The PDK used here is IHP SG13G2 with a modified .lib file: the timing, capacitance and power values were changed, while the .lef, .gds and wire RC files are unchanged. All results below are for the modified .lib, and differ from what the original PDK gives.

===== config.mk =====
export PLATFORM = ihp-sg13g2
export DESIGN_NAME = serial_rx_flat
export DESIGN_NICKNAME = d
export VERILOG_FILES = /design/src/rtl/serial_pkg.sv /design/src/rtl/serial_rx_if.sv /design/src/rtl/serial_rx_sync.sv /design/src/rtl/serial_rx.sv /design/src/flat_wrapper.sv
export SDC_FILE = /design/constraint.sdc
export NUM_CORES = 1
export LEC_CHECK = 0
export BUFFER_PORTS_ARGS = -buffer_cell sg13g2_buf_2
export CAP_MARGIN = 20
export CORE_MARGIN = 22
export CORE_UTILIZATION = 55
export CTS_CLUSTER_DIAMETER = 150
export DETAILED_ROUTE_END_ITERATION = 16
export LIB_FILES = /design/modified/sg13g2_stdcell_typ_1p20V_25C.lib
export PLACE_DENSITY = 0.89
export SLEW_MARGIN = 20
export SYNTH_ARGS = -nofsm -noshare
export SYNTH_HDL_FRONTEND = slang
export SYNTH_SLANG_ARGS = --single-unit
export TNS_END_PERCENT = 5

===== constraint.sdc =====
create_clock -name clk -period 2.3 [get_ports clk]
set_input_delay 0.46 -clock clk [delete_from_list [all_inputs] [get_ports clk]]
set_output_delay 0.46 -clock clk [all_outputs]
set_load 0.01 [all_outputs]

===== src/rtl/serial_pkg.sv =====
// ---------------------------------------------------------------------------
// serial_pkg
// Definitions shared by the 9-bit serial transmitter and receiver.
//   DATA_BITS       : payload width of one frame
//   rx_state_t      : receiver FSM state encoding
//   bit_period()    : clk_divisor -> clocks per bit (0 means 256)
//   half_period()   : clocks per half bit (256 -> 128)
//   bit_reload()    : down-counter preload for one full bit period
//   half_reload()   : down-counter preload for one half bit period
// ---------------------------------------------------------------------------
package serial_pkg;

  localparam int DATA_BITS = 9;

  typedef enum logic [2:0] {
    ST_IDLE  = 3'd0,
    ST_START = 3'd1,
    ST_DATA  = 3'd2,
    ST_STOP  = 3'd3,
    ST_BREAK = 3'd4
  } rx_state_t;

  function automatic logic [8:0] bit_period(input logic [7:0] div);
    return (div == 8'd0) ? 9'd256 : {1'b0, div};
  endfunction

  function automatic logic [7:0] half_period(input logic [7:0] div);
    return (div == 8'd0) ? 8'd128 : {1'b0, div[7:1]};
  endfunction

  // The down-counter reaches zero on the cycle the event is due, so it is
  // preloaded with period-1. For div=0 this is 255, which still fits 8 bits.
  function automatic logic [7:0] bit_reload(input logic [7:0] div);
    logic [8:0] w_p;
    w_p = bit_period(div) - 9'd1;
    return w_p[7:0];
  endfunction

  function automatic logic [7:0] half_reload(input logic [7:0] div);
    return half_period(div) - 8'd1;
  endfunction

endpackage


===== src/rtl/serial_rx_if.sv =====
// ---------------------------------------------------------------------------
// serial_rx_if
// Bundles the serial receiver line, divisor and readout signals.
//   rx          : asynchronous serial line, idle high
//   clk_divisor : clocks per bit, 0 means 256
//   rx_data     : last correctly framed word, bit 0 = first bit received
//   rx_valid    : one-cycle strobe, rx_data updated
//   frame_err   : one-cycle strobe, stop bit sampled low
//   idle        : receiver sits in IDLE
// master = line/readout side driving rx and divisor, slave = receiver.
// ---------------------------------------------------------------------------
interface serial_rx_if;
  import serial_pkg::*;

  logic                 rx;
  logic [7:0]           clk_divisor;
  logic [DATA_BITS-1:0] rx_data;
  logic                 rx_valid;
  logic                 frame_err;
  logic                 idle;

  modport master (
    output rx,
    output clk_divisor,
    input  rx_data,
    input  rx_valid,
    input  frame_err,
    input  idle
  );

  modport slave (
    input  rx,
    input  clk_divisor,
    output rx_data,
    output rx_valid,
    output frame_err,
    output idle
  );
endinterface


===== src/rtl/serial_rx_sync.sv =====
// ---------------------------------------------------------------------------
// serial_rx_sync
// Multi-flop synchronizer for the asynchronous rx line. The chain presets to
// 1 so the line reads idle (high) right after reset.
//   clk  : full-speed clock
//   rst  : synchronous reset, active high
//   i_d  : asynchronous input
//   o_q  : synchronized output, SYNC_STAGES cycles behind i_d
// SYNC_STAGES must be at least 2.
// ---------------------------------------------------------------------------
module serial_rx_sync #(
  parameter int SYNC_STAGES = 2
) (
  input  logic clk,
  input  logic rst,
  input  logic i_d,
  output logic o_q
);

  logic [SYNC_STAGES-1:0] r_chain;

  always_ff @(posedge clk) begin
    if (rst) begin
      r_chain <= '1;
    end else begin
      r_chain <= {r_chain[SYNC_STAGES-2:0], i_d};
    end
  end

  assign o_q = r_chain[SYNC_STAGES-1];

endmodule


===== src/rtl/serial_rx.sv =====
// ---------------------------------------------------------------------------
// serial_rx
// 9-bit UART-style receiver: 1 start bit (0), 9 data bits LSB first,
// 1 stop bit (1), line idle high. Bit timing follows the transmitter's
// clk_divisor convention (clocks per bit, 0 means 256).
//   clk            : full-speed clock
//   rst            : synchronous reset, active high
//   bus.rx          (in)  : asynchronous serial line
//   bus.clk_divisor (in)  : clocks per bit, latched at the start edge
//   bus.rx_data     (out) : last good word, held until the next good frame
//   bus.rx_valid    (out) : one-cycle strobe for a good frame
//   bus.frame_err   (out) : one-cycle strobe for a low stop bit
//   bus.idle        (out) : state == IDLE
// After reset the receiver sits in BREAK, so a line still held low is not
// mistaken for a start bit; it moves to IDLE once the line reads high.
// ---------------------------------------------------------------------------
module serial_rx
  import serial_pkg::*;
#(
  parameter int SYNC_STAGES = 2
) (
  input  logic        clk,
  input  logic        rst,
  serial_rx_if.slave  bus
);

  rx_state_t            r_state;
  logic [7:0]           r_baud;
  logic [7:0]           r_div;
  logic [3:0]           r_bitcnt;
  logic [DATA_BITS-1:0] r_shift;
  logic [DATA_BITS-1:0] r_data;
  logic                 r_valid;
  logic                 r_ferr;

  logic                 w_rxs;
  logic                 w_tick;

  serial_rx_sync #(
    .SYNC_STAGES (SYNC_STAGES)
  ) u_sync (
    .clk (clk),
    .rst (rst),
    .i_d (bus.rx),
    .o_q (w_rxs)
  );

  // The baud counter hits zero exactly on the cycle a sample is due.
  assign w_tick = (r_baud == 8'd0);

  always_ff @(posedge clk) begin
    if (rst) begin
      r_state <= ST_BREAK;
      r_data  <= '0;
      r_valid <= 1'b0;
      r_ferr  <= 1'b0;
    end else begin
      r_valid <= 1'b0;
      r_ferr  <= 1'b0;
      if (!w_tick) begin
        r_baud <= r_baud - 8'd1;
      end

      case (r_state)
        ST_IDLE: begin
          if (!w_rxs) begin
            // Latch the divisor so mid-frame changes cannot disturb timing;
            // first check lands half a bit later, in the middle of the start bit.
            r_div    <= bus.clk_divisor;
            r_baud   <= half_reload(bus.clk_divisor);
            r_bitcnt <= 4'd0;
            r_state  <= ST_START;
          end
        end

        ST_START: begin
          if (w_tick) begin
            if (w_rxs) begin
              r_state <= ST_IDLE;
            end else begin
              r_baud  <= bit_reload(r_div);
              r_state <= ST_DATA;
            end
          end
        end

        ST_DATA: begin
          if (w_tick) begin
            // LSB arrives first, so shift in from the top.
            r_shift <= {w_rxs, r_shift[DATA_BITS-1:1]};
            r_baud  <= bit_reload(r_div);
            if (r_bitcnt == 4'(DATA_BITS - 1)) begin
              r_state <= ST_STOP;
            end else begin
              r_bitcnt <= r_bitcnt + 4'd1;
            end
          end
        end

        ST_STOP: begin
          if (w_tick) begin
            // Returning to IDLE mid stop bit lets a back-to-back start
            // edge be caught as soon as it appears.
            if (w_rxs) begin
              r_data  <= r_shift;
              r_valid <= 1'b1;
              r_state <= ST_IDLE;
            end else begin
              r_ferr  <= 1'b1;
              r_state <= ST_BREAK;
            end
          end
        end

        ST_BREAK: begin
          if (w_rxs) begin
            r_state <= ST_IDLE;
          end
        end

        default: begin
          r_state <= ST_BREAK;
        end
      endcase
    end
  end

  assign bus.rx_data   = r_data;
  assign bus.rx_valid  = r_valid;
  assign bus.frame_err = r_ferr;
  assign bus.idle      = (r_state == ST_IDLE);

endmodule


===== src/flat_wrapper.sv =====
// flat-port wrapper written by rule: the top's interface ports become plain ports
module serial_rx_flat import serial_pkg::*;
#(
  parameter int SYNC_STAGES = 2
)
  (clk, rst, bus_rx, bus_clk_divisor, bus_rx_data, bus_rx_valid, bus_frame_err, bus_idle);
  serial_rx_if bus_i ();
  input  logic clk;
  input  logic rst;
  input wire logic [$bits(bus_i.rx)-1:0] bus_rx;
  input wire logic [$bits(bus_i.clk_divisor)-1:0] bus_clk_divisor;
  output wire logic [$bits(bus_i.rx_data)-1:0] bus_rx_data;
  output wire logic [$bits(bus_i.rx_valid)-1:0] bus_rx_valid;
  output wire logic [$bits(bus_i.frame_err)-1:0] bus_frame_err;
  output wire logic [$bits(bus_i.idle)-1:0] bus_idle;
  assign bus_i.rx = bus_rx;
  assign bus_i.clk_divisor = bus_clk_divisor;
  assign bus_rx_data = bus_i.rx_data;
  assign bus_rx_valid = bus_i.rx_valid;
  assign bus_frame_err = bus_i.frame_err;
  assign bus_idle = bus_i.idle;
  serial_rx #(.SYNC_STAGES(SYNC_STAGES)) u_core (.clk(clk), .rst(rst), .bus(bus_i));
endmodule

===== ihp-sg13g2_excerpts/config.mk =====
# Some lines of ihp-sg13g2/config.mk
# A value set with ?= is a default, which the design's own settings replace.
export DONT_USE_CELLS += \
sg13g2_lgcp_1 \
sg13g2_sighold \
sg13g2_slgcp_1 \
sg13g2_dfrbp_2
export IO_PLACER_V ?= Metal2
export IO_PLACER_H ?= Metal3
export CORE_MARGIN ?= 17.5
export PLACE_DENSITY ?= 0.65
export MIN_ROUTING_LAYER    ?= Metal2
export MAX_ROUTING_LAYER    ?= Metal5

===== ihp-sg13g2_excerpts/tech.lef =====
# Some lines of ihp-sg13g2/lef/sg13g2_tech.lef
LAYER Metal2
  TYPE ROUTING ;
  DIRECTION VERTICAL ;
  PITCH 0.48 ;
  WIDTH 0.20 ;
END Metal2
LAYER Metal3
  TYPE ROUTING ;
  DIRECTION HORIZONTAL ;
  PITCH 0.42 ;
  WIDTH 0.20 ;
END Metal3
LAYER Metal4
  TYPE ROUTING ;
  DIRECTION VERTICAL ;
  PITCH 0.48 ;
  WIDTH 0.20 ;
END Metal4
LAYER Metal5
  TYPE ROUTING ;
  DIRECTION HORIZONTAL ;
  PITCH 0.42 ;
  WIDTH 0.20 ;
END Metal5
# Some lines of ihp-sg13g2/lef/sg13g2_stdcell.lef
SITE CoreSite
  CLASS CORE ;
  SIZE 0.48 BY 3.78 ;
END CoreSite

===== ihp-sg13g2_excerpts/setRC.tcl =====
# Some lines of ihp-sg13g2/setRC.tcl
# Resistance in kohm and capacitance in pF, per um of wire. Final timing uses extracted values instead.
set_layer_rc -layer Metal2 -resistance 2.53519E-03 -capacitance 1.69121E-04
set_layer_rc -layer Metal3 -resistance 1.54329E-03 -capacitance 1.82832E-04
set_layer_rc -layer Metal4 -resistance 6.31424E-04 -capacitance 1.66454E-04
set_layer_rc -layer Metal5 -resistance 6.84051E-04 -capacitance 8.57431E-05
set_wire_rc -signal -resistance 2.07259E-03 -capacitance 1.73072E-04
set_wire_rc -clock -resistance 2.48603E-03 -capacitance 1.44812E-04

===== ihp-sg13g2_excerpts/modified/cells.lib =====
/* modified .lib: these are not the original PDK's values */
/* Excerpt of the modified library that the flow read. Cells: for some kinds of gate, the type with
   the most instances after synthesis. It also covers part of the worst setup path after synthesis.
   Delay tables are given for some arcs of that path, cut to the rows and columns near its slews and
   loads. Where several tables fit an arc's edges, the slowest sets its delay; tables that set no
   delay on this path are left out. The other tables are samples, cut to their first index points.
   Everything else is left out. */
/* /design/modified/sg13g2_stdcell_typ_1p20V_25C.lib (modified) */
library (sg13g2_stdcell_typ_1p20V_25C) {
  delay_model : table_lookup;
  capacitive_load_unit (1,pf);
  leakage_power_unit : "1pW";
  time_unit : "1ns";
  voltage_unit : "1V";
  nom_voltage : 1.2;
  power_lut_template (POWER_7x7ds1) {
    variable_1 : input_transition_time;
    variable_2 : total_output_net_capacitance;
  }
  lu_table_template (TIMING_DELAY_7x7ds1) {
    variable_1 : input_net_transition;
    variable_2 : total_output_net_capacitance;
  }
  power_lut_template (passive_POWER_7x1ds1) {
    variable_1 : input_transition_time;
  }
  cell (sg13g2_a21oi_1) {
    area : 9.072;
    cell_leakage_power : 133.938;
    pin (Y) {
      direction : "output";
      function : "!((A1*A2)+B1)";
      timing () {
        related_pin : "A1";
        timing_sense : negative_unate;
        timing_type : combinational;
        cell_rise (TIMING_DELAY_7x7ds1) {
          index_1 ("0.0186, 0.0966, 0.174");
          index_2 ("0.001, 0.0234, 0.039");
          values ( \
            "0.0487866, 0.185851, 0.279485", \
            "0.0755537, 0.219608, 0.313684", \
            "0.0902061, 0.24799, 0.343262" \
          );
        }
      }
    }
    pin (A1) {
      direction : "input";
      capacitance : 0.00274267;
    }
    pin (A2) {
      direction : "input";
      capacitance : 0.00277504;
    }
    pin (B1) {
      direction : "input";
      capacitance : 0.00261924;
    }
  }
  cell (sg13g2_and2_1) {
    area : 9.072;
    cell_leakage_power : 115.592;
    pin (X) {
      direction : "output";
      function : "(A*B)";
      timing () {
        related_pin : "B";
        timing_sense : positive_unate;
        timing_type : combinational;
        cell_rise (TIMING_DELAY_7x7ds1) {
          index_1 ("0.0186, 0.0966, 0.174, 0.3294");
          index_2 ("0.001, 0.0234");
          values ( \
            "0.10984, 0.216546", \
            "0.157762, 0.265692", \
            "0.190433, 0.30022", \
            "0.237559, 0.351258" \
          );
        }
      }
    }
    pin (A) {
      direction : "input";
      capacitance : 0.00211032;
    }
    pin (B) {
      direction : "input";
      capacitance : 0.00210498;
    }
  }
  cell (sg13g2_buf_1) {
    area : 7.2576;
    pin (X) {
      direction : "output";
      function : "A";
      timing () {
        related_pin : "A";
        timing_sense : positive_unate;
        timing_type : combinational;
        cell_rise (TIMING_DELAY_7x7ds1) {
          index_1 ("0.0186, 0.0966, 0.174");
          index_2 ("0.001, 0.0234");
          values ( \
            "0.0894616, 0.207567", \
            "0.149354, 0.26861", \
            "0.186818, 0.307402" \
          );
        }
      }
    }
    pin (A) {
      direction : "input";
      capacitance : 0.00255763;
    }
  }
  cell (sg13g2_buf_4) {
    area : 14.5152;
    cell_leakage_power : 222.654;
    pin (X) {
      direction : "output";
      function : "A";
      timing () {
        related_pin : "A";
        timing_sense : positive_unate;
        timing_type : combinational;
        cell_fall (TIMING_DELAY_7x7ds1) {
          index_1 ("0.0186, 0.0966, 0.174");
          index_2 ("0.001, 0.0936, 0.156");
          values ( \
            "0.1124, 0.227963, 0.291706", \
            "0.179721, 0.297099, 0.361125", \
            "0.224145, 0.345278, 0.409246" \
          );
        }
      }
    }
    pin (A) {
      direction : "input";
      capacitance : 0.00418343;
    }
  }
  cell (sg13g2_buf_8) {
    area : 23.5872;
    pin (X) {
      direction : "output";
      function : "A";
      timing () {
        related_pin : "A";
        timing_sense : positive_unate;
        timing_type : combinational;
        cell_rise (TIMING_DELAY_7x7ds1) {
          index_1 ("0.0186, 0.0966, 0.174");
          index_2 ("0.001, 0.1872, 0.312");
          values ( \
            "0.100567, 0.23168, 0.31064", \
            "0.168621, 0.301851, 0.380543", \
            "0.212897, 0.349661, 0.428184" \
          );
        }
      }
    }
    pin (A) {
      direction : "input";
      capacitance : 0.00967933;
    }
  }
  cell (sg13g2_dfrbpq_1) {
    area : 48.9888;
    cell_leakage_power : 285.889;
    pin (Q) {
      direction : "output";
      function : "IQ";
      timing () {
        related_pin : "CLK";
        timing_sense : non_unate;
        timing_type : rising_edge;
        cell_rise (TIMING_DELAY_7x7ds1) {
          index_1 ("0.0186, 0.0966");
          index_2 ("0.001, 0.0234, 0.039");
          values ( \
            "0.173506, 0.245927, 0.294008", \
            "0.21521, 0.288269, 0.336479" \
          );
        }
      }
    }
    pin (CLK) {
      direction : "input";
      capacitance : 0.00218805;
      internal_power () {
        rise_power (passive_POWER_7x1ds1) {
          index_1 ("0.0186, 0.0966, 0.174");
          values ( \
            "0.0184482, 0.017803, 0.0178471" \
          );
        }
      }
    }
    pin (D) {
      direction : "input";
      capacitance : 0.0011215;
    }
    pin (RESET_B) {
      direction : "input";
      capacitance : 0.00401846;
    }
    ff (IQ,IQN) {
      clear : "RESET_B'";
      clocked_on : "CLK";
      next_state : "D";
    }
  }
  cell (sg13g2_inv_1) {
    area : 5.4432;
    cell_leakage_power : 70.5636;
    pin (Y) {
      direction : "output";
      function : "!(A)";
      timing () {
        related_pin : "A";
        timing_sense : negative_unate;
        timing_type : combinational;
        cell_rise (TIMING_DELAY_7x7ds1) {
          index_1 ("0.0186, 0.0966, 0.174");
          index_2 ("0.001, 0.0234, 0.039");
          values ( \
            "0.020976, 0.0865948, 0.1307", \
            "0.0406301, 0.129927, 0.175789", \
            "0.0504485, 0.164251, 0.215462" \
          );
        }
      }
    }
    pin (A) {
      direction : "input";
      capacitance : 0.00286745;
    }
  }
  cell (sg13g2_mux2_1) {
    area : 18.144;
    cell_leakage_power : 229.095;
    pin (X) {
      direction : "output";
      function : "(!S*A0)+(S*A1)";
      timing () {
        related_pin : "S";
        timing_sense : negative_unate;
        timing_type : combinational;
        when : "(A0 * !A1)";
        cell_fall (TIMING_DELAY_7x7ds1) {
          index_1 ("0.0186, 0.0966");
          index_2 ("0.001, 0.0234");
          values ( \
            "0.228702, 0.337729", \
            "0.283787, 0.392695" \
          );
        }
      }
      internal_power () {
        related_pin : "S";
        rise_power (POWER_7x7ds1) {
          index_1 ("0.0186, 0.0966");
          index_2 ("0.001, 0.0234, 0.039");
          values ( \
            "0.00971214, 0.0101194, 0.0101488", \
            "0.00961441, 0.010001, 0.0100635" \
          );
        }
      }
    }
    pin (A0) {
      direction : "input";
      capacitance : 0.00228005;
    }
    pin (A1) {
      direction : "input";
      capacitance : 0.00236538;
    }
    pin (S) {
      direction : "input";
      capacitance : 0.00414125;
    }
  }
  cell (sg13g2_nand2_1) {
    area : 7.2576;
    cell_leakage_power : 73.9335;
    pin (Y) {
      direction : "output";
      function : "!(A*B)";
      timing () {
        related_pin : "A";
        timing_sense : negative_unate;
        timing_type : combinational;
        cell_rise (TIMING_DELAY_7x7ds1) {
          index_1 ("0.0186, 0.0966");
          index_2 ("0.001, 0.0234");
          values ( \
            "0.0333955, 0.127685", \
            "0.0642472, 0.190384" \
          );
        }
      }
      internal_power () {
        related_pin : "B";
        rise_power (POWER_7x7ds1) {
          index_1 ("0.0186, 0.0966");
          index_2 ("0.001, 0.0234");
          values ( \
            "0.00291559, 0.00313611", \
            "0.00268757, 0.00293264" \
          );
        }
      }
    }
    pin (A) {
      direction : "input";
      capacitance : 0.00328996;
    }
    pin (B) {
      direction : "input";
      capacitance : 0.00339506;
    }
  }
  cell (sg13g2_nor2_1) {
    area : 7.2576;
    cell_leakage_power : 52.2418;
    pin (Y) {
      direction : "output";
      function : "!(A+B)";
    }
    pin (A) {
      direction : "input";
      capacitance : 0.00307109;
    }
    pin (B) {
      direction : "input";
      capacitance : 0.00294825;
    }
  }
  cell (sg13g2_nor3_1) {
    area : 9.072;
    pin (Y) {
      direction : "output";
      function : "!(A+B+C)";
      timing () {
        related_pin : "C";
        timing_sense : negative_unate;
        timing_type : combinational;
        cell_rise (TIMING_DELAY_7x7ds1) {
          index_1 ("0.0186, 0.0966, 0.174");
          index_2 ("0.001, 0.0234");
          values ( \
            "0.0758586, 0.353146", \
            "0.110301, 0.393742", \
            "0.133029, 0.435593" \
          );
        }
      }
    }
    pin (A) {
      direction : "input";
      capacitance : 0.00304109;
    }
    pin (B) {
      direction : "input";
      capacitance : 0.00305248;
    }
    pin (C) {
      direction : "input";
      capacitance : 0.00292775;
    }
  }
  cell (sg13g2_o21ai_1) {
    area : 9.072;
    cell_leakage_power : 70.9184;
    pin (Y) {
      direction : "output";
      function : "!((A1+A2)*B1)";
      timing () {
        related_pin : "A1";
        timing_sense : negative_unate;
        timing_type : combinational;
        cell_rise (TIMING_DELAY_7x7ds1) {
          index_1 ("0.0186, 0.0966, 0.174");
          index_2 ("0.001, 0.0234");
          values ( \
            "0.0828835, 0.277297", \
            "0.118232, 0.31748", \
            "0.141216, 0.351869" \
          );
        }
      }
    }
    pin (A1) {
      direction : "input";
      capacitance : 0.00357384;
    }
    pin (A2) {
      direction : "input";
      capacitance : 0.00354104;
    }
    pin (B1) {
      direction : "input";
      capacitance : 0.00340221;
    }
  }
  cell (sg13g2_or4_1) {
    area : 14.5152;
    cell_leakage_power : 86.8763;
    pin (X) {
      direction : "output";
      function : "(A+B+C+D)";
      timing () {
        related_pin : "A";
        timing_sense : positive_unate;
        timing_type : combinational;
        cell_rise (TIMING_DELAY_7x7ds1) {
          index_1 ("0.0186, 0.0966, 0.174");
          index_2 ("0.001, 0.0234");
          values ( \
            "0.0722785, 0.146794", \
            "0.118374, 0.192726", \
            "0.150227, 0.225901" \
          );
        }
      }
    }
    pin (A) {
      direction : "input";
      capacitance : 0.00269136;
    }
    pin (B) {
      direction : "input";
      capacitance : 0.00259704;
    }
    pin (C) {
      direction : "input";
      capacitance : 0.00256297;
    }
    pin (D) {
      direction : "input";
      capacitance : 0.00247758;
    }
  }
  cell (sg13g2_tiehi) {
    area : 7.2576;
    cell_leakage_power : 45.8722;
    pin (L_HI) {
      direction : "output";
      function : "1";
    }
  }
  cell (sg13g2_xnor2_1) {
    area : 14.5152;
    cell_leakage_power : 194.767;
    pin (Y) {
      direction : "output";
      function : "!(A^B)";
      timing () {
        related_pin : "A";
        timing_sense : non_unate;
        timing_type : combinational;
        cell_rise (TIMING_DELAY_7x7ds1) {
          index_1 ("0.0186, 0.0966, 0.174");
          index_2 ("0.001, 0.0234");
          values ( \
            "0.104441, 0.357917", \
            "0.157321, 0.419679", \
            "0.190171, 0.473025" \
          );
        }
      }
    }
    pin (A) {
      direction : "input";
      capacitance : 0.00612775;
    }
    pin (B) {
      direction : "input";
      capacitance : 0.00554626;
    }
  }
}

The following results are with the modified .lib, not the original.
# [Yosys cells after proc, flatten, opt, wreduce, memory -nomap -nowiden]
# Cells that the tools add are included.
[classes] n_addsub=4 reduce_logical=11 eq_ne=12 mux=23 n_bitwise=4
[ops] operator="$mux 8" count=7
[ops] operator="$logic_not 8->1" count=3
[ops] operator="$pmux 8 s3" count=1
[ops] operator="$sub 8x1->8 const B" count=3
[ops] operator="$mux 3" count=7
[ops] operator="$pmux 3 s5" count=1
[ops] operator="$mux 4" count=3
[ops] operator="$reduce_and 3->1" count=3
[ops] operator="$ne 2x1->1 const B" count=4
[ops] operator="$pmux 4 s2" count=1
[ops] operator="$eq 3x2->1 const B" count=2
[ops] operator="$ne 2x2->1 const B" count=3
[ops] operator="$reduce_and 6->1" count=1
[ops] operator="$reduce_and 5->1" count=1
[ops] operator="$add 4x1->4 const B" count=1
[ops] operator="$eq 4x4->1 const B" count=1
[ops] operator="$not 1->1" count=4
[ops] operator="$eq 3x1->1 const B" count=1
[ops] operator="$eq 3x3->1 const B" count=1
[ops] operator="$logic_not 3->1" count=1
[ops] operator="$reduce_or 3->1" count=1
[ops] operator="$mux 1" count=2
[ops] operator="$mux 2" count=1
[ops] operator="$reduce_bool 2->1" count=1
[word_totals] ff_bits=45 output_inout_bits=12 elab_cells=63

# [Longest topological paths before layout]
[depth] word_depth=6 mapped_depth=7

# [Modules after synthesis]
# From an unflattened synthesis, not the netlist that was laid out.
[hier_totals] cells_unflattened=249 area_unflattened_um2=4301.7
[modules_own_cells] module="serial_rx" seq_area_each_um2=2106.5 cells_each=244 n_inst=1 area_each_um2=4178.3
[modules_own_cells] module="serial_rx_sync" seq_area_each_um2=98.0 cells_each=5 n_inst=1 area_each_um2=123.4

# [Least setup slack after synthesis]
# OpenSTA, ideal clock, no wires.
[synth_path] kind="input -> register" startpoint="in rst" endpoint="reg u_core.r_div[4]" arrival_ps=1608 stages=6 setup_ps=143 slack_ps=549 cell_sequence="buf_4 > nor3_1 > and2_1 > buf_1 > buf_8 > mux2_1"
[synth_between] elab_chain_cells=2
[synth_rtl] element="start: declaration" line="flat_wrapper.sv:9" rtl="input logic rst;"
[synth_rtl] element="$not 1->1 (no source line)"
[synth_rtl] element="$reduce_and 3->1 (no source line)"
[synth_rtl] element="end signal: assignment" line="serial_rx.sv:69" rtl="r_div <= bus.clk_divisor;"
[synth_rtl] element="end: declaration" line="serial_rx.sv:29" rtl="logic [7:0] r_div;"
# No other way between the ends.
# A chain may end at the register's enable or synchronous reset.

# [Worst setup path in the final report]
[layout_path] startpoint="reg u_core.r_baud[3]" endpoint="reg u_core.r_data[7], in the netlist u_core.bus.rx_data[7]"
[layout_between] elab_chain_cells=2
[layout_rtl] element="start: declaration" line="serial_rx.sv:28" rtl="logic [7:0] r_baud;"
[layout_rtl] element="start signal: assignment" line="serial_rx.sv:61" rtl="r_baud <= r_baud - 8'd1;"
[layout_rtl] element="start signal: assignment" line="serial_rx.sv:70" rtl="r_baud <= half_reload(bus.clk_divisor);"
[layout_rtl] element="start signal: assignment" line="serial_rx.sv:81" rtl="r_baud <= bit_reload(r_div);"
[layout_rtl] element="$logic_not 8->1" line="serial_rx.sv:49" rtl="assign w_tick = (r_baud == 8'd0);"
[layout_rtl] element="$reduce_and 3->1 (no source line)"
[layout_rtl] element="end signal: assignment" line="serial_rx.sv:105" rtl="r_data <= r_shift;"
[layout_rtl] element="end: declaration" line="serial_rx.sv:32" rtl="logic [DATA_BITS-1:0] r_data;"
# No other way between the ends.

# [Use of the excerpt's cells after synthesis]
[synth_cells_by_type] cell="dfrbpq_1" count=45 total_area_um2=2204.5
[synth_cells_by_type] cell="nand2_1" count=33 total_area_um2=239.5
[synth_cells_by_type] cell="a21oi_1" count=19 total_area_um2=172.4
[synth_cells_by_type] cell="o21ai_1" count=19 total_area_um2=172.4
[synth_cells_by_type] cell="mux2_1" count=17 total_area_um2=308.4
[synth_cells_by_type] cell="nor2_1" count=13 total_area_um2=94.3
[synth_cells_by_type] cell="nor3_1" count=12 total_area_um2=108.9
[synth_cells_by_type] cell="inv_1" count=10 total_area_um2=54.4
[synth_cells_by_type] cell="xnor2_1" count=7 total_area_um2=101.6
[synth_cells_by_type] cell="buf_4" count=3 total_area_um2=43.5
[synth_cells_by_type] cell="or4_1" count=3 total_area_um2=43.5
[synth_cells_by_type] cell="buf_1" count=3 total_area_um2=21.8
[synth_cells_by_type] cell="buf_8" count=2 total_area_um2=47.2
[synth_cells_by_type] cell="and2_1" count=2 total_area_um2=18.1
[synth_cells_by_type] cell="tiehi" count=1 total_area_um2=7.3
[synth_cells_by_type] cell="other types (20)" count=56 total_area_um2=662.1
[synth_cells_by_type] cell="all cells" count=245 total_area_um2=4299.9

# [Slew, load and delay along the worst setup path after synthesis]
# OpenSTA, ideal clock, no wires.
[synth_path_start] kind="input -> register" input_arrival_ns=0.4600
[synth_arcs] cell="buf_4" arc="A to X" edges="fall to fall" input_transition_ns=0.0000 fanout=10 load_pF=0.0288 arc_delay_ns=0.1310
[synth_arcs] cell="nor3_1" arc="C to Y" edges="fall to rise" input_transition_ns=0.0650 fanout=2 load_pF=0.0045 arc_delay_ns=0.1398
[synth_arcs] cell="and2_1" arc="B to X" edges="rise to rise" input_transition_ns=0.1413 fanout=1 load_pF=0.0026 arc_delay_ns=0.1844
[synth_arcs] cell="buf_1" arc="A to X" edges="rise to rise" input_transition_ns=0.0486 fanout=3 load_pF=0.0182 arc_delay_ns=0.2036
[synth_arcs] cell="buf_8" arc="A to X" edges="rise to rise" input_transition_ns=0.1502 fanout=10 load_pF=0.0366 arc_delay_ns=0.2252
[synth_arcs] cell="mux2_1" arc="S to X" edges="rise to fall" input_transition_ns=0.0672 fanout=1 load_pF=0.0011 arc_delay_ns=0.2636
[synth_capture] arrival_ns=1.6075 required_ns=2.1569 slack_ns=0.5494

The following results are with the modified .lib, not the original.
==> results.toml <==
[run_status]
outcome = "finished, final reports clean"

[logic_synthesis]
yosysWarningCount = 1
synth_comb_area_leader = "simple AND/OR/NAND/NOR gates"
muxShareOfSynthArea_pct = 7.173
synth-compound-area-share_pct = 12.78
synth_area_leaders = "dfrbpq_1, mux2_1, nand2_1"
synth_top_area_cell = "dfrbpq_1"
syn_area_per_cell_um2 = 17.55
synth.cell_area_um2 = 4300
synthCells = 245
yosys.area_share.simple_pct = 21.14
synth_cell_types = 35
synthXorXnorAreaFrac_pct = 3.376
synth_top_area_share_pct = 51.27
ys_ff_latch = 45
ys_seq_area_share_pct = 51.27
ys_dominant_reg_cell = "dfrbpq_1"

[sta]
timing.hold.ws_ns = 0.2073
worst_slew_pin_slew_ns = 0.3672
hold_viol_final = 0
setup_viol = 0
drv_fanout = 0
relSlewSlack_pct = 85.35
post-route-period-util_pct = 85.43
fmax_ghz = 0.5089
drv_slew = 0
rsz0062_at_grt = "no"
fin_crit_ns = 1.965
worst_slack_ns = 0.3351
setup-tns-final_ns = 0
skew_ns = 0.01456

[drt]
drc = 0
viasPerCell = 5.948
wl_um = 6938
ant_nets = 0
vias = 1957
wire_per_inst_um = 21.09
drt-pass1-iter-count = 4
drt_iter0_drc = 74

[grt]
grt_pass1_vias = 1927
track_usage_pct = 5.669
overflow = 0
grt_pass1_wl_um = 11170
antenna_found_initial = 0
grt_max_degree = 9

[power_and_ir_drop]
p_comb_share_pct = 9.2
p_int_w = 0.002361
swShare_pct = 12.87
p_switching_w = 0.0003488
pwr-share-clk_pct = 15.4
ir_drop_uv = 6279
power_density_nw_per_um2 = 544.8
power_frac_seq_pct = 75.4
p_leak_nw = 148.2

[placed_design]
gp_congestion = 0.4985
dp_cells = 317
port_buffers = 22
hpwl_um = 5442
place_area_um2 = 4823
pre_cts_ws_ns = 0.2595

[clock_tree]
clock_latency_ns = 0.48
clock-sinks = 45
clkSlewWorstSetupHoldPaths_ns = 0.09
ctsResizeCount = 0
clock-root-buffer = "buf_4"
cts-buffers-inserted = 9
post_cts.repair.setup_buffers = 0
cts_max_level = 3
holdBufCountCts = 0
clockBufferDepth = 2
cts_tree = "done"

[floorplanning]
dieArea_um2 = 17540
num_rows = 23
coreArea_um2 = 7679
pin_count = 23
die_h_um = 132.4
nWellTaps = 0
die_x_um = 132.4
start_util_pct = 56.00

[worst_setup_path]
critPathSlowestCell = "nand3_1"
worst_setup_path_end_kind = "register"
cp.arrival_ns = 2.29
critPathMaxFanout = 8
cp.required_ns = 2.63
crit_path_start_kind = "register"
critPathMaxStageDelay_ns = 0.41
cp_cell_sequence = "nor4_2, nand3_1, nor2_2, buf_1, nand2_1, a21oi_1"
crit_type = "register to register"

[cells_and_area]
syn2layout_area_growth_pct = 15.70
postLayoutCellArea_um2 = 4975
nets = 339
diodes = 0
fin_cells = 329
drive_gt1_share_pct = 12.16
layout_common_cells = "dfrbpq_1, tiehi, nand2_1"

[worst_hold_path]
hp-class = "input port to register"

[run]
cap_violations = 0
==> final timing paths <==
path,from,slack [ns],endpoint,depth (start not counted)
max,u_core.r_baud[3],0.34,u_core.bus.rx_data[7],6
min reg2reg,u_core.u_sync.r_chain[0],0.33,u_core.u_sync.r_chain[1],1
max reg2reg,u_core.r_baud[3],0.34,u_core.bus.rx_data[7],6
min,bus_rx,0.21,u_core.u_sync.r_chain[0],2
==> layer usage <==
| metal | track usage, % | vias up | wire length (µm) |
|---|---|---|---|
| Metal2 | 15.40 | 876 | 3794 |
| Metal5 | 0 | - | 0 |
| Metal1 | - | 1027 | - |
| Metal3 | 8.185 | 54 | 2872 |
| Metal4 | 0 | 0 | 271 |
==> synth_stat cells (5+ instances only) <==
master,count
a22oi_1,5
nor2b_1,7
inv_1,10
nand3_1,6
nor2_1,13
nor3_1,12
nand2_1,33
a21o_1,5
a221oi_1,5
dfrbpq_1,45
a21oi_1,19
o21ai_1,19
mux2_1,17
xnor2_1,7
==> power groups by stage <==
stage / combinational [W] / clock, W / sequential [W]
global placement: 0.000239 / 0 / 0.00207
CTS: 0.000247 / 0.000429 / 0.00204
floorplan: 0.000199 / 0 / 0.00206
global route: 0.000275 / 0.000458 / 0.00205
detailed placement: 0.000245 / 0 / 0.00208
finish: 0.000250 / 0.000417 / 0.00204
==> worst max-delay path: cells and delay by family, from the launching register on <==
| family | cells | cell delay, ns |
|---|---|---|
| flops | 1 | 0.26 |
| buf+inv | 1 | 0.36 |
| simple gates | 4 | 1.10 |
| compound gates | 1 | 0.09 |
==> flip-flops by register name, indices dropped and copies added, names as in the netlist <==
register,count
u_core.bus.frame_err,1
u_core.r_shift,9
u_core.r_baud,8
u_core.r_bitcnt,4
u_core.r_state,3
u_core.r_div,8
u_core.bus.rx_valid,1
u_core.bus.rx_data,9
u_core.u_sync.r_chain,2
==> layout make-up <==
cell class | instances | area, µm²
clock buffers | 12 | 152.4
tie cells | 45 | 326.6
inverters | 10 | 54.43
repair buffers | 37 | 324.8
fillers | 378 | 2703
flip-flops and latches | 45 | 2205
multi-input cells | 180 | 1912
==> through the flow <==
step                      power, W  util, %
after floorplan           0.002258        -
after global placement    0.002312    62.81
after detailed placement  0.002325    62.81
after CTS                 0.002716    64.79
after global routing      0.002779    64.79
final                     0.002710    64.79
==> cells by family (layout without fill, tap and decap cells) <==
| family | count (synthesis) | after routing |
|---|---|---|
| compound gates | 54 | 54 |
| xor+xnor | 10 | 10 |
| other cells | 1 | 45 |
| simple gates | 99 | 99 |
| buf+inv | 19 | 59 |
| flops | 45 | 45 |
| mux | 17 | 17 |
Note: power is estimated with default switching activity, not from simulation.
